This run uses the IHP SG13G2 PDK with a modified .lib file. The gates' delay, capacitance and power values were changed, so the results differ from those of the original IHP SG13G2. The other PDK files (.lef, .gds, wire RC) are unchanged.

## src/rtl/energy_regulator_nch.sv

```systemverilog
// Saturating energy level fed by CHANNELS inc/dec request lines, relaxing toward SETPOINT when quiet.
// Optional hysteresis "exhausted" flag enabled by defining ENERGY_REGULATOR_HYST_EN.
module energy_regulator_nch #(
   parameter int CHANNELS     = 2,
   parameter int WIDTH        = 4,
   parameter int RESET_LEVEL  = 8,
   parameter int SETPOINT     = 8,
   parameter int DECAY_PERIOD = 16,
   parameter int LOW_TH       = 3,
   parameter int HIGH_TH      = 6
) (
   input  logic                clk,
   input  logic                rst,
   input  logic                freeze,
   input  logic [CHANNELS-1:0] state_controller_inc,
   input  logic [CHANNELS-1:0] state_controller_dec,
   output logic [WIDTH-1:0]    energy_level,
   output logic                energy_inc,
   output logic                energy_dec,
   output logic                at_max,
   output logic                at_min,
   output logic                exhausted
);

   localparam int NW = $clog2(CHANNELS + 1) + 1;
   localparam int SW = (WIDTH + 2 > NW + 1) ? WIDTH + 2 : NW + 1;
   localparam int CW = (DECAY_PERIOD == 0) ? 1 : $clog2(DECAY_PERIOD + 1);
   localparam logic [WIDTH-1:0]     MAX_LEVEL  = '1;
   localparam logic [WIDTH-1:0]     SET_LEVEL  = WIDTH'(SETPOINT);
   localparam logic [CW-1:0]        LAST_COUNT = (DECAY_PERIOD == 0) ? '0 : CW'(DECAY_PERIOD - 1);
   localparam logic signed [SW-1:0] MAX_SUM    = SW'(2 ** WIDTH - 1);

   logic [WIDTH-1:0]      level_q, level_d;
   logic [CW-1:0]         count_q, count_d;
   logic                  inc_q, inc_d;
   logic                  dec_q, dec_d;
   logic [CHANNELS-1:0]   effInc, effDec;
   logic [NW-1:0]         incCount, decCount;
   logic signed [NW-1:0]  netReq;
   logic signed [SW-1:0]  sumWide;

   // A channel raising inc and dec together cancels itself out.
   assign effInc = state_controller_inc & ~state_controller_dec;
   assign effDec = state_controller_dec & ~state_controller_inc;

   always_comb begin
      incCount = '0;
      decCount = '0;
      for (int i = 0; i < CHANNELS; i++) begin
         incCount = incCount + NW'(effInc[i]);
         decCount = decCount + NW'(effDec[i]);
      end
      netReq = $signed(incCount - decCount);
   end

   always_comb begin
      level_d = level_q;
      count_d = count_q;
      sumWide = $signed({{(SW-WIDTH){1'b0}}, level_q}) + $signed({{(SW-NW){netReq[NW-1]}}, netReq});
      if (!freeze) begin
         if (netReq != '0) begin
            if (sumWide < 0)
               level_d = '0;
            else if (sumWide > MAX_SUM)
               level_d = MAX_LEVEL;
            else
               level_d = sumWide[WIDTH-1:0];
            count_d = '0;
         end else if (DECAY_PERIOD == 0 || level_q == SET_LEVEL) begin
            count_d = '0;
         end else if (count_q == LAST_COUNT) begin
            count_d = '0;
            level_d = (level_q > SET_LEVEL) ? level_q - WIDTH'(1) : level_q + WIDTH'(1);
         end else begin
            count_d = count_q + CW'(1);
         end
      end
      inc_d = (level_d > level_q);
      dec_d = (level_d < level_q);
   end

   always_ff @(posedge clk or posedge rst) begin
      if (rst) begin
         level_q <= WIDTH'(RESET_LEVEL);
         count_q <= '0;
         inc_q   <= 1'b0;
         dec_q   <= 1'b0;
      end else begin
         level_q <= level_d;
         count_q <= count_d;
         inc_q   <= inc_d;
         dec_q   <= dec_d;
      end
   end

   assign energy_level = level_q;
   assign energy_inc   = inc_q;
   assign energy_dec   = dec_q;
   assign at_max       = (level_q == MAX_LEVEL);
   assign at_min       = (level_q == '0);

`ifdef ENERGY_REGULATOR_HYST_EN
   logic exh_q, exh_d;

   // Thresholds look at the level being loaded, so the flag lines up with energy_level.
   always_comb begin
      exh_d = exh_q;
      if (!freeze) begin
         if (int'(level_d) <= LOW_TH)
            exh_d = 1'b1;
         else if (int'(level_d) >= HIGH_TH)
            exh_d = 1'b0;
      end
   end

   always_ff @(posedge clk or posedge rst) begin
      if (rst)
         exh_q <= (RESET_LEVEL <= LOW_TH);
      else
         exh_q <= exh_d;
   end

   assign exhausted = exh_q;
`else
   logic unused_th;
   assign unused_th = ^{LOW_TH, HIGH_TH};
   assign exhausted = 1'b0;
`endif

endmodule

```

## config.mk

```make
export PLATFORM = ihp-sg13g2
export DESIGN_NAME = energy_regulator_nch
export DESIGN_NICKNAME = d
export VERILOG_FILES = /design/src/rtl/energy_regulator_nch.sv
export SDC_FILE = /design/constraint.sdc
export NUM_CORES = 1
export LEC_CHECK = 0
export BUFFER_PORTS_ARGS = -buffer_cell sg13g2_buf_2
export CAP_MARGIN = 30
export CORE_AREA = 24 24 114 100
export CTS_CLUSTER_DIAMETER = 200
export DETAILED_ROUTE_END_ITERATION = 12
export DIE_AREA = 0 0 138 124
export LIB_FILES = /design/modified/sg13g2_stdcell_typ_1p20V_25C.lib
export PLACE_DENSITY_LB_ADDON = 0.12
export RECOVER_POWER = 25
export SETUP_SLACK_MARGIN = 0.3
export SKIP_CTS_REPAIR_TIMING = 1
export SYNTH_ARGS = -nofsm -noshare
export SYNTH_HDL_FRONTEND = slang
export SYNTH_SLANG_ARGS = --single-unit
```

## constraint.sdc

```tcl
create_clock -name clk -period 1.52 [get_ports clk]
set_input_delay 0.456 -clock clk [delete_from_list [all_inputs] [get_ports clk]]
set_output_delay 0.456 -clock clk [all_outputs]
set_load 0.005 [all_outputs]
```

## ihp-sg13g2_excerpts/config.mk

```make
# Some lines of ihp-sg13g2/config.mk
# The design's config.mk overrides what is set with ?=.
export DONT_USE_CELLS += \
sg13g2_lgcp_1 \
sg13g2_sighold \
sg13g2_slgcp_1 \
sg13g2_dfrbp_2
export CORE_MARGIN ?= 17.5
export PLACE_DENSITY ?= 0.65
export MIN_ROUTING_LAYER    ?= Metal2
export MAX_ROUTING_LAYER    ?= Metal5
```

## ihp-sg13g2_excerpts/tech.lef

```lef
# Some lines of ihp-sg13g2/lef/sg13g2_tech.lef
LAYER Metal1
  TYPE ROUTING ;
  DIRECTION HORIZONTAL ;
  PITCH 0.42 ;
  WIDTH 0.16 ;
END Metal1
LAYER Metal2
  TYPE ROUTING ;
  DIRECTION VERTICAL ;
  PITCH 0.48 ;
  WIDTH 0.20 ;
END Metal2
LAYER Metal3
  TYPE ROUTING ;
  DIRECTION HORIZONTAL ;
  PITCH 0.42 ;
  WIDTH 0.20 ;
END Metal3
LAYER Metal4
  TYPE ROUTING ;
  DIRECTION VERTICAL ;
  PITCH 0.48 ;
  WIDTH 0.20 ;
END Metal4
LAYER Metal5
  TYPE ROUTING ;
  DIRECTION HORIZONTAL ;
  PITCH 0.42 ;
  WIDTH 0.20 ;
END Metal5
# Some lines of ihp-sg13g2/lef/sg13g2_stdcell.lef
SITE CoreSite
  CLASS CORE ;
  SIZE 0.48 BY 3.78 ;
END CoreSite
```

## ihp-sg13g2_excerpts/setRC.tcl

```tcl
# Some lines of ihp-sg13g2/setRC.tcl
# kohm/um and pF/um, for estimates until the routed wires are extracted.
set_layer_rc -layer Metal2 -resistance 2.53519E-03 -capacitance 1.69121E-04
set_layer_rc -layer Metal3 -resistance 1.54329E-03 -capacitance 1.82832E-04
set_layer_rc -layer Metal4 -resistance 6.31424E-04 -capacitance 1.66454E-04
set_layer_rc -layer Metal5 -resistance 6.84051E-04 -capacitance 8.57431E-05
set_wire_rc -signal -resistance 2.07259E-03 -capacitance 1.73072E-04
set_wire_rc -clock -resistance 2.48603E-03 -capacitance 1.44812E-04
```

## ihp-sg13g2_excerpts/modified/cells.lib

```liberty
/* Modified .lib (not the original IHP SG13G2 values) */
/* Excerpt of the modified library that the flow read. It holds, for a selection of cell families,
   the type with the most instances after synthesis of the first run. Some cells of the worst setup
   path after synthesis of the first run are included. Delay tables are given for some arcs of that
   path, cut to the rows and columns near its slews and loads. Of an arc's conditions, only those
   that set its delay on the path are kept. The other tables are samples, cut to their first index
   points. Everything else is left out. */
/* /design/modified/sg13g2_stdcell_typ_1p20V_25C.lib (modified) */
library (sg13g2_stdcell_typ_1p20V_25C) {
  delay_model : table_lookup;
  capacitive_load_unit (1,pf);
  leakage_power_unit : "1pW";
  time_unit : "1ns";
  voltage_unit : "1V";
  nom_voltage : 1.2;
  power_lut_template (POWER_7x7ds1) {
    variable_1 : input_transition_time;
    variable_2 : total_output_net_capacitance;
  }
  lu_table_template (TIMING_DELAY_7x7ds1) {
    variable_1 : input_net_transition;
    variable_2 : total_output_net_capacitance;
  }
  power_lut_template (passive_POWER_7x1ds1) {
    variable_1 : input_transition_time;
  }
  cell (sg13g2_a21oi_1) {
    area : 9.072;
    cell_leakage_power : 154.544;
    pin (Y) {
      direction : "output";
      function : "!((A1*A2)+B1)";
      max_capacitance : 0.3;
      timing () {
        related_pin : "B1";
        timing_sense : negative_unate;
        timing_type : combinational;
        when : "(A1 * !A2)";
        cell_rise (TIMING_DELAY_7x7ds1) {
          index_1 ("0.0186, 0.0966");
          index_2 ("0.001, 0.0234");
          values ( \
            "0.0362865, 0.145863", \
            "0.0586088, 0.174758" \
          );
        }
      }
      internal_power () {
        related_pin : "B1";
        rise_power (POWER_7x7ds1) {
          index_1 ("0.0186, 0.0966");
          index_2 ("0.001, 0.0234, 0.039");
          values ( \
            "0.0015213, 0.00182483, 0.00179683", \
            "0.00148097, 0.00165601, 0.00168859" \
          );
        }
      }
    }
    pin (A1) {
      direction : "input";
      capacitance : 0.00337559;
    }
    pin (A2) {
      direction : "input";
      capacitance : 0.00341543;
    }
    pin (B1) {
      direction : "input";
      capacitance : 0.00322368;
    }
  }
  cell (sg13g2_and2_1) {
    area : 9.072;
    cell_leakage_power : 191.278;
    pin (X) {
      direction : "output";
      function : "(A*B)";
      max_capacitance : 0.3;
    }
    pin (A) {
      direction : "input";
      capacitance : 0.00223745;
    }
    pin (B) {
      direction : "input";
      capacitance : 0.00223179;
    }
  }
  cell (sg13g2_and4_2) {
    area : 16.3296;
    pin (X) {
      direction : "output";
      function : "(A*B*C*D)";
      max_capacitance : 0.6;
      timing () {
        related_pin : "C";
        timing_sense : positive_unate;
        timing_type : combinational;
        cell_fall (TIMING_DELAY_7x7ds1) {
          index_1 ("0.0186, 0.0966");
          index_2 ("0.001, 0.0468, 0.078");
          values ( \
            "0.0741471, 0.132675, 0.163808", \
            "0.109918, 0.169088, 0.200368" \
          );
        }
      }
    }
    pin (A) {
      direction : "input";
      capacitance : 0.00208883;
    }
    pin (B) {
      direction : "input";
      capacitance : 0.00219347;
    }
    pin (C) {
      direction : "input";
      capacitance : 0.00219154;
    }
    pin (D) {
      direction : "input";
      capacitance : 0.00219745;
    }
  }
  cell (sg13g2_buf_1) {
    area : 7.2576;
    cell_leakage_power : 212.912;
    pin (X) {
      direction : "output";
      function : "A";
      max_capacitance : 0.3;
      timing () {
        related_pin : "A";
        timing_sense : positive_unate;
        timing_type : combinational;
        cell_fall (TIMING_DELAY_7x7ds1) {
          index_1 ("0.0186, 0.0966");
          index_2 ("0.0234, 0.039");
          values ( \
            "0.0755237, 0.0999418", \
            "0.0994952, 0.123959" \
          );
        }
      }
    }
    pin (A) {
      direction : "input";
      capacitance : 0.00199178;
    }
  }
  cell (sg13g2_dfrbpq_1) {
    area : 48.9888;
    cell_leakage_power : 1077.19;
    pin (Q) {
      direction : "output";
      function : "IQ";
      max_capacitance : 0.3;
      timing () {
        related_pin : "CLK";
        timing_sense : non_unate;
        timing_type : rising_edge;
        cell_rise (TIMING_DELAY_7x7ds1) {
          index_1 ("0.0186, 0.0966");
          index_2 ("0.001, 0.0234, 0.039");
          values ( \
            "0.196953, 0.279161, 0.333739", \
            "0.244293, 0.327225, 0.381949" \
          );
        }
      }
    }
    pin (CLK) {
      direction : "input";
      capacitance : 0.00318513;
      internal_power () {
        rise_power (passive_POWER_7x1ds1) {
          index_1 ("0.0186, 0.0966");
          values ( \
            "0.00950025, 0.00916803" \
          );
        }
      }
    }
    pin (D) {
      direction : "input";
      capacitance : 0.00163256;
    }
    pin (RESET_B) {
      direction : "input";
      capacitance : 0.00584966;
    }
    ff (IQ,IQN) {
      clear : "RESET_B'";
      clocked_on : "CLK";
      next_state : "D";
    }
  }
  cell (sg13g2_inv_1) {
    area : 5.4432;
    cell_leakage_power : 126.636;
    pin (Y) {
      direction : "output";
      function : "!(A)";
      max_capacitance : 0.3;
      timing () {
        related_pin : "A";
        timing_sense : negative_unate;
        timing_type : combinational;
        cell_rise (TIMING_DELAY_7x7ds1) {
          index_1 ("0.0186, 0.0966");
          index_2 ("0.001, 0.0234, 0.039");
          values ( \
            "0.0166574, 0.0687665, 0.103791", \
            "0.0322651, 0.103177, 0.139597" \
          );
        }
      }
    }
    pin (A) {
      direction : "input";
      capacitance : 0.00289612;
    }
  }
  cell (sg13g2_mux2_1) {
    area : 18.144;
    cell_leakage_power : 290.68;
    pin (X) {
      direction : "output";
      function : "(!S*A0)+(S*A1)";
      max_capacitance : 0.3;
      timing () {
        related_pin : "A0";
        timing_sense : positive_unate;
        timing_type : combinational;
        cell_rise (TIMING_DELAY_7x7ds1) {
          index_1 ("0.0186, 0.0966");
          index_2 ("0.001, 0.0234, 0.039");
          values ( \
            "0.101091, 0.191455, 0.248255", \
            "0.146533, 0.237323, 0.294246" \
          );
        }
      }
    }
    pin (A0) {
      direction : "input";
      capacitance : 0.00278055;
    }
    pin (A1) {
      direction : "input";
      capacitance : 0.00288461;
    }
    pin (S) {
      direction : "input";
      capacitance : 0.00505031;
    }
  }
  cell (sg13g2_nand2_1) {
    area : 7.2576;
    cell_leakage_power : 172.241;
    pin (Y) {
      direction : "output";
      function : "!(A*B)";
      max_capacitance : 0.3;
      internal_power () {
        related_pin : "B";
        rise_power (POWER_7x7ds1) {
          index_1 ("0.0186, 0.0966, 0.174");
          index_2 ("0.001, 0.0234, 0.039");
          values ( \
            "0.00234014, 0.00251714, 0.00248753", \
            "0.00215713, 0.00235383, 0.00236007", \
            "0.0022967, 0.00227985, 0.00232437" \
          );
        }
      }
    }
    pin (A) {
      direction : "input";
      capacitance : 0.00282821;
    }
    pin (B) {
      direction : "input";
      capacitance : 0.00291856;
    }
  }
  cell (sg13g2_nand2_2) {
    area : 10.8864;
    pin (Y) {
      direction : "output";
      function : "!(A*B)";
      max_capacitance : 0.6;
      timing () {
        related_pin : "A";
        timing_sense : negative_unate;
        timing_type : combinational;
        cell_fall (TIMING_DELAY_7x7ds1) {
          index_1 ("0.0966, 0.174");
          index_2 ("0.001, 0.0468, 0.078");
          values ( \
            "0.0632635, 0.220851, 0.308348", \
            "0.0785972, 0.267596, 0.360461" \
          );
        }
      }
    }
    pin (A) {
      direction : "input";
      capacitance : 0.00547979;
    }
    pin (B) {
      direction : "input";
      capacitance : 0.00559887;
    }
  }
  cell (sg13g2_nor2_1) {
    area : 7.2576;
    cell_leakage_power : 184.09;
    pin (Y) {
      direction : "output";
      function : "!(A+B)";
      max_capacitance : 0.3;
    }
    pin (A) {
      direction : "input";
      capacitance : 0.00374004;
    }
    pin (B) {
      direction : "input";
      capacitance : 0.00359044;
    }
  }
  cell (sg13g2_nor2b_1) {
    area : 9.072;
    pin (Y) {
      direction : "output";
      function : "!(A+!B_N)";
      max_capacitance : 0.3;
      timing () {
        related_pin : "B_N";
        timing_sense : positive_unate;
        timing_type : combinational;
        cell_fall (TIMING_DELAY_7x7ds1) {
          index_1 ("0.0186, 0.0966");
          index_2 ("0.001, 0.0234, 0.039");
          values ( \
            "0.0447858, 0.0858184, 0.112415", \
            "0.0701661, 0.112096, 0.138752" \
          );
        }
      }
    }
    pin (A) {
      direction : "input";
      capacitance : 0.00359588;
    }
    pin (B_N) {
      direction : "input";
      capacitance : 0.00278709;
    }
  }
  cell (sg13g2_o21ai_1) {
    area : 9.072;
    cell_leakage_power : 176.03;
    pin (Y) {
      direction : "output";
      function : "!((A1+A2)*B1)";
      max_capacitance : 0.3;
      timing () {
        related_pin : "A2";
        timing_sense : negative_unate;
        timing_type : combinational;
        cell_rise (TIMING_DELAY_7x7ds1) {
          index_1 ("0.0186, 0.0966, 0.174");
          index_2 ("0.001, 0.0234, 0.039");
          values ( \
            "0.064917, 0.240164, 0.359347", \
            "0.0975661, 0.279711, 0.399285", \
            "0.120482, 0.318342, 0.438402" \
          );
        }
      }
    }
    pin (A1) {
      direction : "input";
      capacitance : 0.00300068;
    }
    pin (A2) {
      direction : "input";
      capacitance : 0.00297313;
    }
    pin (B1) {
      direction : "input";
      capacitance : 0.00285657;
    }
  }
  cell (sg13g2_or2_1) {
    area : 9.072;
    cell_leakage_power : 207.96;
    pin (X) {
      direction : "output";
      function : "(A+B)";
      max_capacitance : 0.3;
    }
    pin (A) {
      direction : "input";
      capacitance : 0.0021725;
    }
    pin (B) {
      direction : "input";
      capacitance : 0.00202147;
    }
  }
  cell (sg13g2_or4_1) {
    area : 14.5152;
    pin (X) {
      direction : "output";
      function : "(A+B+C+D)";
      max_capacitance : 0.3;
      timing () {
        related_pin : "A";
        timing_sense : positive_unate;
        timing_type : combinational;
        cell_fall (TIMING_DELAY_7x7ds1) {
          index_1 ("0.0966, 0.174");
          index_2 ("0.001, 0.0234, 0.039");
          values ( \
            "0.257137, 0.362342, 0.412898", \
            "0.279993, 0.385955, 0.436085" \
          );
        }
      }
    }
    pin (A) {
      direction : "input";
      capacitance : 0.00227731;
    }
    pin (B) {
      direction : "input";
      capacitance : 0.00219749;
    }
    pin (C) {
      direction : "input";
      capacitance : 0.00216866;
    }
    pin (D) {
      direction : "input";
      capacitance : 0.00209642;
    }
  }
  cell (sg13g2_tielo) {
    area : 7.2576;
    cell_leakage_power : 74.6239;
    pin (L_LO) {
      direction : "output";
      function : "0";
    }
  }
  cell (sg13g2_xnor2_1) {
    area : 14.5152;
    cell_leakage_power : 471.336;
    pin (Y) {
      direction : "output";
      function : "!(A^B)";
      max_capacitance : 0.3;
      timing () {
        related_pin : "A";
        timing_sense : non_unate;
        timing_type : combinational;
        cell_rise (TIMING_DELAY_7x7ds1) {
          index_1 ("0.0186, 0.0966, 0.174");
          index_2 ("0.001, 0.0234");
          values ( \
            "0.0407971, 0.139811", \
            "0.0614534, 0.163937", \
            "0.0742854, 0.184775" \
          );
        }
      }
    }
    pin (A) {
      direction : "input";
      capacitance : 0.00635262;
    }
    pin (B) {
      direction : "input";
      capacitance : 0.00574979;
    }
  }
}
```

# results with the modified .lib
* Word level (Yosys, flattened, before mapping) *
Index checks and enable logic that the tools add are counted.

word-level totals
  bits in registers = 11
  bits of input ports = 7
  output and inout port bits = 9

cells by class
  add/sub/neg operators = 7
  $lt $le $gt $ge = 5
  equal/unequal tests = 3
  mux-type cells = 10
  bitwise operators = 4
  reductions and logical operators = 2

operator list
  cell                 count
  $mux 4               7
  $mux 5               3
  $eq 4x4->1 const B   2
  $add 5x3->6          1
  $gt 6x5->1 const B   1
  $lt 6x1->1 const B   1
  $add 5x1->5 const B  1
  $eq 5x4->1 const B   1
  $add 1x1->2          2
  $add 4x1->4 const B  1
  $and 2x2->2          2
  $gt 4x4->1           1
  $gt 4x4->1 const B   1
  $logic_not 4->1      1
  $lt 4x4->1           1
  $not 2->2            2
  $sub 4x1->4 const B  1
  $reduce_bool 3->1    1
  $sub 2x2->3          1

* Longest topological paths before layout *
Gate-level depths: netlist of the first run.

  word-level depth = 11
  depth in mapped cells = 9
  depth with buffers taken out = 8

* Worst setup path before layout of the first run *
No wires, ideal clock.

  path type = input to register
  start = input state_controller_dec[1]
  end = register inc_q, in the netlist energy_inc
  library setup time = 154 ps
  arrival time = 1476 ps
  required time = 1366 ps
  slack = -110 ps
  stages on the path = 9
  buffers on the path = 1
  cell sequence = buf_1 nor2b_1 a22oi_1 nand2_2 or4_1 and4_2 o21ai_1 a221oi_1 a21oi_1

between the ends
  longest elaborated chain between the ends = 11

ends and longest elaborated chain
  item                  line  RTL
  from (decl)           16    input logic [CHANNELS-1:0] state_controller_dec,
  $not 2->2             43    assign effInc = state_controller_inc & ~state_controller_dec;
  $and 2x2->2           43
  $add 1x1->2           50    incCount = incCount + NW'(effInc[i]);
  $sub 2x2->3 (*)       53    netReq = $signed(incCount - decCount);
  $add 5x3->6           59    sumWide = $signed({{(SW-WIDTH){1'b0}}, level_q}) + $signed({{(SW-NW){netReq[NW-1]}}, netReq});
  $gt 6x5->1            64    else if (sumWide > MAX_SUM)
  $mux 4                64
  $mux 4                62    if (sumWide < 0)
  $mux 4 (*)            61    if (netReq != '0) begin
  $mux 4 (*)            60    if (!freeze) begin
  $gt 4x4->1 (*)        78    inc_d = (level_d > level_q);
  named net inc_d       35    logic inc_q, inc_d;
  to (signal assigned)  91    inc_q <= inc_d;
  to (decl)             35

The timed path passes the listed nets; every way through them passes the cells marked *.
A chain may end at the register's enable or synchronous reset.

* Worst setup path in the final report of the first run *
  start = input state_controller_inc[1]
  end = register inc_q, in the netlist energy_inc

between the ends
  longest elaborated chain between the ends = 11

ends and longest elaborated chain
  item             line  RTL
  from (decl)      15    input logic [CHANNELS-1:0] state_controller_inc,
  $not 2->2        44    assign effDec = state_controller_dec & ~state_controller_inc;
  $and 2x2->2      44
  $add 1x1->2      51    decCount = decCount + NW'(effDec[i]);
  $sub 2x2->3 (*)  53
  $add 5x3->6      59
  $gt 6x5->1       64
  $mux 4           64
  $mux 4           62
  $mux 4 (*)       61
  $mux 4 (*)       60
  $gt 4x4->1 (*)   78
  named net inc_d  35

Marks and branches as above.

* Cells and area after synthesis of the first run, for the excerpt's cell types *
cells by type
  cell              count  area (um^2)
  a21oi_1           18     163.3
  nand2_1           15     108.9
  nor2_1            14     101.6
  o21ai_1           12     108.9
  dfrbpq_1          11     538.9
  inv_1             8      43.5
  nor2b_1           6      54.4
  xnor2_1           4      58.1
  and2_1            3      27.2
  buf_1             3      21.8
  mux2_1            2      36.3
  and4_2            2      32.7
  or2_1             2      18.1
  or4_1             1      14.5
  nand2_2           1      10.9
  tielo             1      7.3
  other types (16)  47     551.4
  all cells         150    1897.7

* Cell delays on the worst setup path before layout of the first run *
No wires, ideal clock.

start of the path
  path type = input to register
  input arrival = 0.4560 ns

arc by arc
  cell      timing arc  edges         slew at the input (ns)  fanout  load capacitance (pF)  arc delay (ns)
  buf_1     A -> X      fall -> fall  0.0000                  9       0.0297                 0.0796
  nor2b_1   B_N -> Y    fall -> fall  0.0688                  5       0.0159                 0.0889
  a22oi_1   B2 -> Y     fall -> rise  0.0477                  3       0.0113                 0.0994
  nand2_2   A -> Y      rise -> fall  0.1098                  6       0.0187                 0.1288
  or4_1     A -> X      fall -> fall  0.1041                  4       0.0112                 0.3071
  and4_2    C -> X      fall -> fall  0.0824                  1       0.0028                 0.1057
  o21ai_1   A2 -> Y     fall -> rise  0.0215                  1       0.0033                 0.0839
  a221oi_1  B1 -> Y     rise -> fall  0.0823                  2       0.0048                 0.0730
  a21oi_1   B1 -> Y     fall -> rise  0.0680                  1       0.0016                 0.0536

at the end point
  arrival time = 1.4759 ns
  required time = 1.3659 ns
  slack = -0.1100 ns

# results with the modified .lib
==> reports/metrics.yaml, run 1 <==
timing.rr.end: "energy_inc$_DFF_PP0_"
worstPathRequired_ns: 1.48
htreeDepth: 1
die-area_um2: 17100
rows: 19
finalPower_w: 0.00126
grt_max_degree: 9
synth_top_area_share_pct: 28.4
route.detailed.drc: 0
status: "finished with violations"
setup_ws_ns: -0.0189
routedLengthmetal2_um: 2690
diodes: 0
synth_nets: 157
finalHoldViolations: 0
routed_via_density: 5.90
ctsLongestPathBuffers: 2
port_buffers: 14
grt_pass1_wl_um: 8050
fin_area_um2: 2890
first_pass_iters: 4
routabilityCongestion: 0.467
wl_um: 5170
drt_iter0_drc: 65
wl_per_cell_um: 21.7
grt_use_total_pct: 3.95
r2r_start: "count_q[4]$_DFFE_PP0N_"
top_level_ports: 16
clkSinkCount: 11
yosysMostFrequentCell: "a21oi_1"
clk_latency_ns: 0.12
end_kind: "flip-flop"
seq_area_frac_synth_pct: 28.4
ys_ff_latch: 11
fin_worst_skew_ns: 0.00355
wl_metal3_um: 2280
crit_fanout: 5
peakVddDrop_mv: 4.99
maxCapViolCount: 0
vias: 1405
die_x_um: 138
hp-class: "flip-flop to flip-flop"
dpl.hpwl_um: 3930
cp-startpoint: "state_controller_inc[1]"
grt_pass1_vias: 1375
cts_inserted_buffers: 3
relSlewSlack_pct: 90.4
ys_top_cells_by_count: "a21oi_1, nand2_1, nor2_1"
nNetsFinal: 246
yosys-top-cells-area: "dfrbpq_1, a21oi_1, nand2_1, o21ai_1, a221oi_1"
fin_cells: 238
ant_nets: 0
violations: "negative setup slack"
fin_crit_sh_pct: 101
ff2ff_setup_slack_ns: 0.04
max_clock_freq_mhz: 650
min_period_ns: 1.54
core_um2: 6450
synthesis.area_um2: 1900
drv_fanout: 0
yosysTopAreaCell: "dfrbpq_1"
maxSlewViolCount: 0
worst_setup_path_start_kind: "primary input"
syn_area_per_cell_um2: 12.7
critical_path.endpoint: "energy_inc$_DFF_PP0_"
leakage_nw: 333
n_tap_cell: 0
synth_flop_cell: "dfrbpq_1"
ys_warn_count: 1
root_buffer: "buf_4"
initial_core_util_pct: 29.4
clk_pin_slew_worst_paths_ns: 0.04
rsz0062_at_grt: "yes"
syn2layout_area_growth_pct: 52.3
pre_cts_slack_ns: -0.136
syn_inst: 150
antenna_found_initial: 0
synth.lib_cells_used.distinct: 32
die_h_um: 124
crit_arrival_ns: 1.50
cts_tree: "done"
post-place-cells: 210
reg2reg_depth: 10
drive_gt1_share_pct: 29.0
power.density_nw_per_um2: 437
grt_overflow: 0
setup_viol: 1
setup_tns_ns: -0.0189
post_dp_cell_area_um2: 2340
path_class: "primary input to flip-flop"
worst_slew_pin_slew_ns: 0.241
wl_metal4_um: 198
-- metal layers --
layer   up-vias  global-route usage [%]  part of all wire (%)
Metal5        -                       0                     0
Metal4        0                       0                   3.8
Metal3       49                    6.77                    44
Metal2      637                    9.31                    52
Metal1      719                       -                     -
-- sequential cells by signal, indices dropped and copies added (netlist names) --
signal	cells
energy_dec	1
count_q	5
energy_inc	1
energy_level	4
-- layout make-up --
cell class              instances  area (um^2)
fillers                       415         3560
multi-input cells             122         1320
repair buffers                 91          905
flip-flops and latches         11          546
clock buffers                   4         58.1
inverters                       9         54.4
tie cells                       1         7.26
-- cells by family after synthesis --
group           after synthesis  share of synthesized area [%]
xor+xnor                      5                           3.82
mux                           2                           1.91
simple gates                 69                           33.2
flops                        11                           28.4
compound gates               46                           25.2
buf+inv                      16                           7.08
other cells                   1                          0.382
-- per-stage QoR --
step	hold WS, ns	util [%]
final	0.340	44.8
after global routing	0.361	44.8
after CTS	0.337	37.2
after detailed placement	0.324	36.3
after global placement	0.322	36.3
after floorplan	0.307	-
-- how the worst min path moves through the flow --
| stage | start | endpoint | slack [ns] | depth (start not counted) |
|---|---|---|---|---|
| floorplan | count_q[4]$_DFFE_PP0N_ | count_q[4]$_DFFE_PP0N_ | 0.31 | 2 |
| global route | count_q[4]$_DFFE_PP0N_ | count_q[4]$_DFFE_PP0N_ | 0.36 | 2 |
| global placement | count_q[4]$_DFFE_PP0N_ | count_q[4]$_DFFE_PP0N_ | 0.32 | 2 |
| finish | count_q[4]$_DFFE_PP0N_ | count_q[4]$_DFFE_PP0N_ | 0.34 | 2 |
| CTS | count_q[4]$_DFFE_PP0N_ | count_q[4]$_DFFE_PP0N_ | 0.34 | 2 |
| detailed placement | count_q[4]$_DFFE_PP0N_ | count_q[4]$_DFFE_PP0N_ | 0.32 | 2 |
-- critical path, stage by stage --
cell      delay [ns]
buf_2           0.06
nor2b_1         0.06
buf_2           0.06
a22oi_1         0.11
nand2_2         0.11
or4_1           0.29
and4_2          0.09
o21ai_1         0.11
a221oi_1        0.10
a21oi_1         0.06
-- report_power, final --
group	switching, W	total [W]	internal [W]
clock	0.0000725	0.000148	0.0000753
combinational	0.000376	0.000654	0.000278
sequential	0.0000343	0.000462	0.000428
-- cells in the final DEF, fill, tap and decap left out, drive strengths merged, types with 5 or more instances in the layout --
cell    instances
inv             9
a22oi           5
o21ai          12
nor2b           6
nand2          16
a21oi          18
nor3            6
a221oi          7
buf            95
nand2b          6
nor2           14
dfrbpq         11
(Power assumes the default switching activity.)
==> run 2, diff against run 1 <==
Settings changed: RECOVER_POWER 25 to 50, SKIP_CTS_REPAIR_TIMING 1 to default.
# results with the modified .lib
==> run 2 against run 1 <==
  * The run still ends with negative setup slack unresolved
  * Sequential cell count did not move
  * Combinational power increased by 6.0%
  * Sequential power is 2% lower
  * Core utilization is 0.68 points higher
  * First-iteration DRC count is 18% lower
  * Register-to-register slack is essentially flat
  * Critical path depth is 2 higher
  * Count of clock-buffer cells in the layout unchanged
  * Highest routed layer unchanged
  * Sequential share of layout area decreased by 0.34 points
  * Via count shrank 0.93%
  * Worst setup slack worse by 0.0070 ns
  * Critical path type unchanged
  * Clock skew grew 0.00078 ns
==> reports/metrics.yaml, run 2 (synthesized netlist as in run 1, its figures left out) <==
power.density_nw_per_um2: 441
top_layer: "Metal4"
grt_use_total_pct: 4.32
status: "finished with violations"
ant_nets: 0
worst_path_max_delay_cell: "or4_1"
path_class: "primary input to flip-flop"
drv_fanout: 0
dpl.hpwl_um: 3930
maxSlewViolCount: 0
die_x_um: 138
wl_um: 5330
relSlewSlack_pct: 91.3
top_level_ports: 16
fillers: 412
leakage_nw: 332
clk_pin_slew_worst_paths_ns: 0.04
ff2ff_setup_slack_ns: 0.03
layout_commonest_cell: "buf_1"
drive_gt1_share_pct: 30.0
multi_input_area_um2: 1300
final_cell_mix: "buf_1, buf_2, a21oi_1"
die_h_um: 124
whs_path_depth: 2
ctsLongestPathBuffers: 2
rsz0062_at_grt: "yes"
die-area_um2: 17100
cts_inserted_buffers: 3
hp-class: "flip-flop to flip-flop"
worst_setup_path_start_kind: "primary input"
finalHoldViolations: 0
worst_slew_pin_slew_ns: 0.218
violations: "negative setup slack"
end_kind: "flip-flop"
cts_tree: "done"
maxCapViolCount: 0
n_tap_cell: 0
seqCellArea_um2: 544
nNetsFinal: 248
min_from: "count_q[4]$_DFFE_PP0N_"
diodes: 0
wl_metal4_um: 134
r2r_start: "count_q[0]$_DFFE_PP0N_"
cp_top_family: "simple AND/OR/NAND/NOR gates"
max_clock_freq_mhz: 647
htreeDepth: 1
routedLengthmetal2_um: 2880
route.detailed.drc: 0
crit_arrival_ns: 1.51
setup_viol: 1
grt_overflow: 0
worstPathCellList: "buf_16, buf_16, xnor2_1, mux2_1, a21o_1, or4_1, buf_1, buf_2, nand3_1, o21ai_1, a21oi_1, a21oi_1"
crit_fanout: 3
grt_pass1_wl_um: 8730
post-place-cells: 210
clkSinkCount: 11
largest_reg_flops: 5
syn2layout_area_growth_pct: 54.6
core_um2: 6450
root_buffer: "buf_4"
antenna_found_initial: 0
drt_iter0_drc: 53
slowest_delay_ns: 0.26
routabilityCongestion: 0.467
rows: 19
wl_per_cell_um: 22.2
timing.rr.end: "energy_inc$_DFF_PP0_"
wl_metal3_um: 2310
vias: 1392
fin_crit_sh_pct: 102
fin_worst_skew_ns: 0.00433
fin_cells: 240
routed_via_density: 5.80
reg2reg_depth: 9
worstHoldEndpoint: "count_q[4]$_DFFE_PP0N_"
first_pass_iters: 4
port_buffers: 14
cts_hold_buf: 0
grt_pass1_vias: 1446
min_period_ns: 1.55
regMostFlops: "count_q"
initial_core_util_pct: 29.4
crit_buf_inv: 4
setup_ws_ns: -0.0258
pre_cts_slack_ns: -0.136
worstPathRequired_ns: 1.49
path_depth: 12
grt_max_degree: 9
clk_latency_ns: 0.12
peakVddDrop_mv: 5.03
[run 2: cell types whose count changed in the layout (fill, tap and decap cells not counted), moves of 3 or more]
cell      before  now
buf_2         27   33
buf_1         56   51
nand2b_1       2    5
nand2b_2       4    1
[run 2: worst max path at each step]
| stage | from | to |
|---|---|---|
| after global placement | state_controller_dec[0] | energy_inc$_DFF_PP0_ |
| after global routing | state_controller_dec[1] | energy_inc$_DFF_PP0_ |
| after floorplan | state_controller_dec[1] | energy_inc$_DFF_PP0_ |
| final | state_controller_dec[1] | energy_inc$_DFF_PP0_ |
| after detailed placement | state_controller_dec[1] | energy_inc$_DFF_PP0_ |
| after CTS | state_controller_dec[1] | energy_inc$_DFF_PP0_ |
[run 2: cell type report]
| class | count | share of cell area, % |
|---|---|---|
| Inverter | 9 | 1.86 |
| Sequential cell | 11 | 18.6 |
| Clock buffer | 4 | 1.98 |
| Timing Repair Buffer | 93 | 33.0 |
| Multi-Input combinational cell | 122 | 44.3 |
| Tie cell | 1 | 0.247 |
[run 2: routing by layer]
| metal | up-vias | GRT usage (%) |
|---|---|---|
| Metal2 | 638 | 10.8 |
| Metal5 | - | 0 |
| Metal3 | 31 | 6.98 |
| Metal1 | 723 | - |
| Metal4 | 0 | 0 |
[run 2: worst reg2reg max path, stage delays in order, from the launching register on]
cell	delay, ns
dfrbpq_1	0.25
nand3b_1	0.15
or2_1	0.18
a221oi_1	0.16
nand2_1	0.12
a221oi_1	0.13
buf_2	0.08
o21ai_1	0.07
a221oi_1	0.15
a21oi_1	0.05
[run 2: through the flow]
step	hold slack, ns	setup TNS (ns)	utilization [%]	area (um^2)	power [W]
2_1_floorplan	0.307	-0.0482	-	1940	0.000790
3_3_place_gp	0.322	-0.293	36.3	2340	0.000984
3_5_place_dp	0.324	-0.389	36.3	2340	0.000990
4_1_cts	0.337	0	43.7	2820	0.00122
5_1_grt	0.361	-0.198	45.5	2930	0.00140
6_report	0.340	-0.0258	45.5	2930	0.00129
[run 2: power by group]
part           internal (W)  total, W  switching (W)
registers          0.000427  0.000455      0.0000281
clock network     0.0000752  0.000146      0.0000710
logic              0.000301  0.000693       0.000392
[run 2: repair_timing]
item                                   4_1_cts  5_1_grt
pin swaps                                   26        4
endpoints found under the hold margin        0        0
resized for setup                           40       14
setup endpoints to repair                    9       13
gates cloned                                 0        0
setup buffers                               22        4
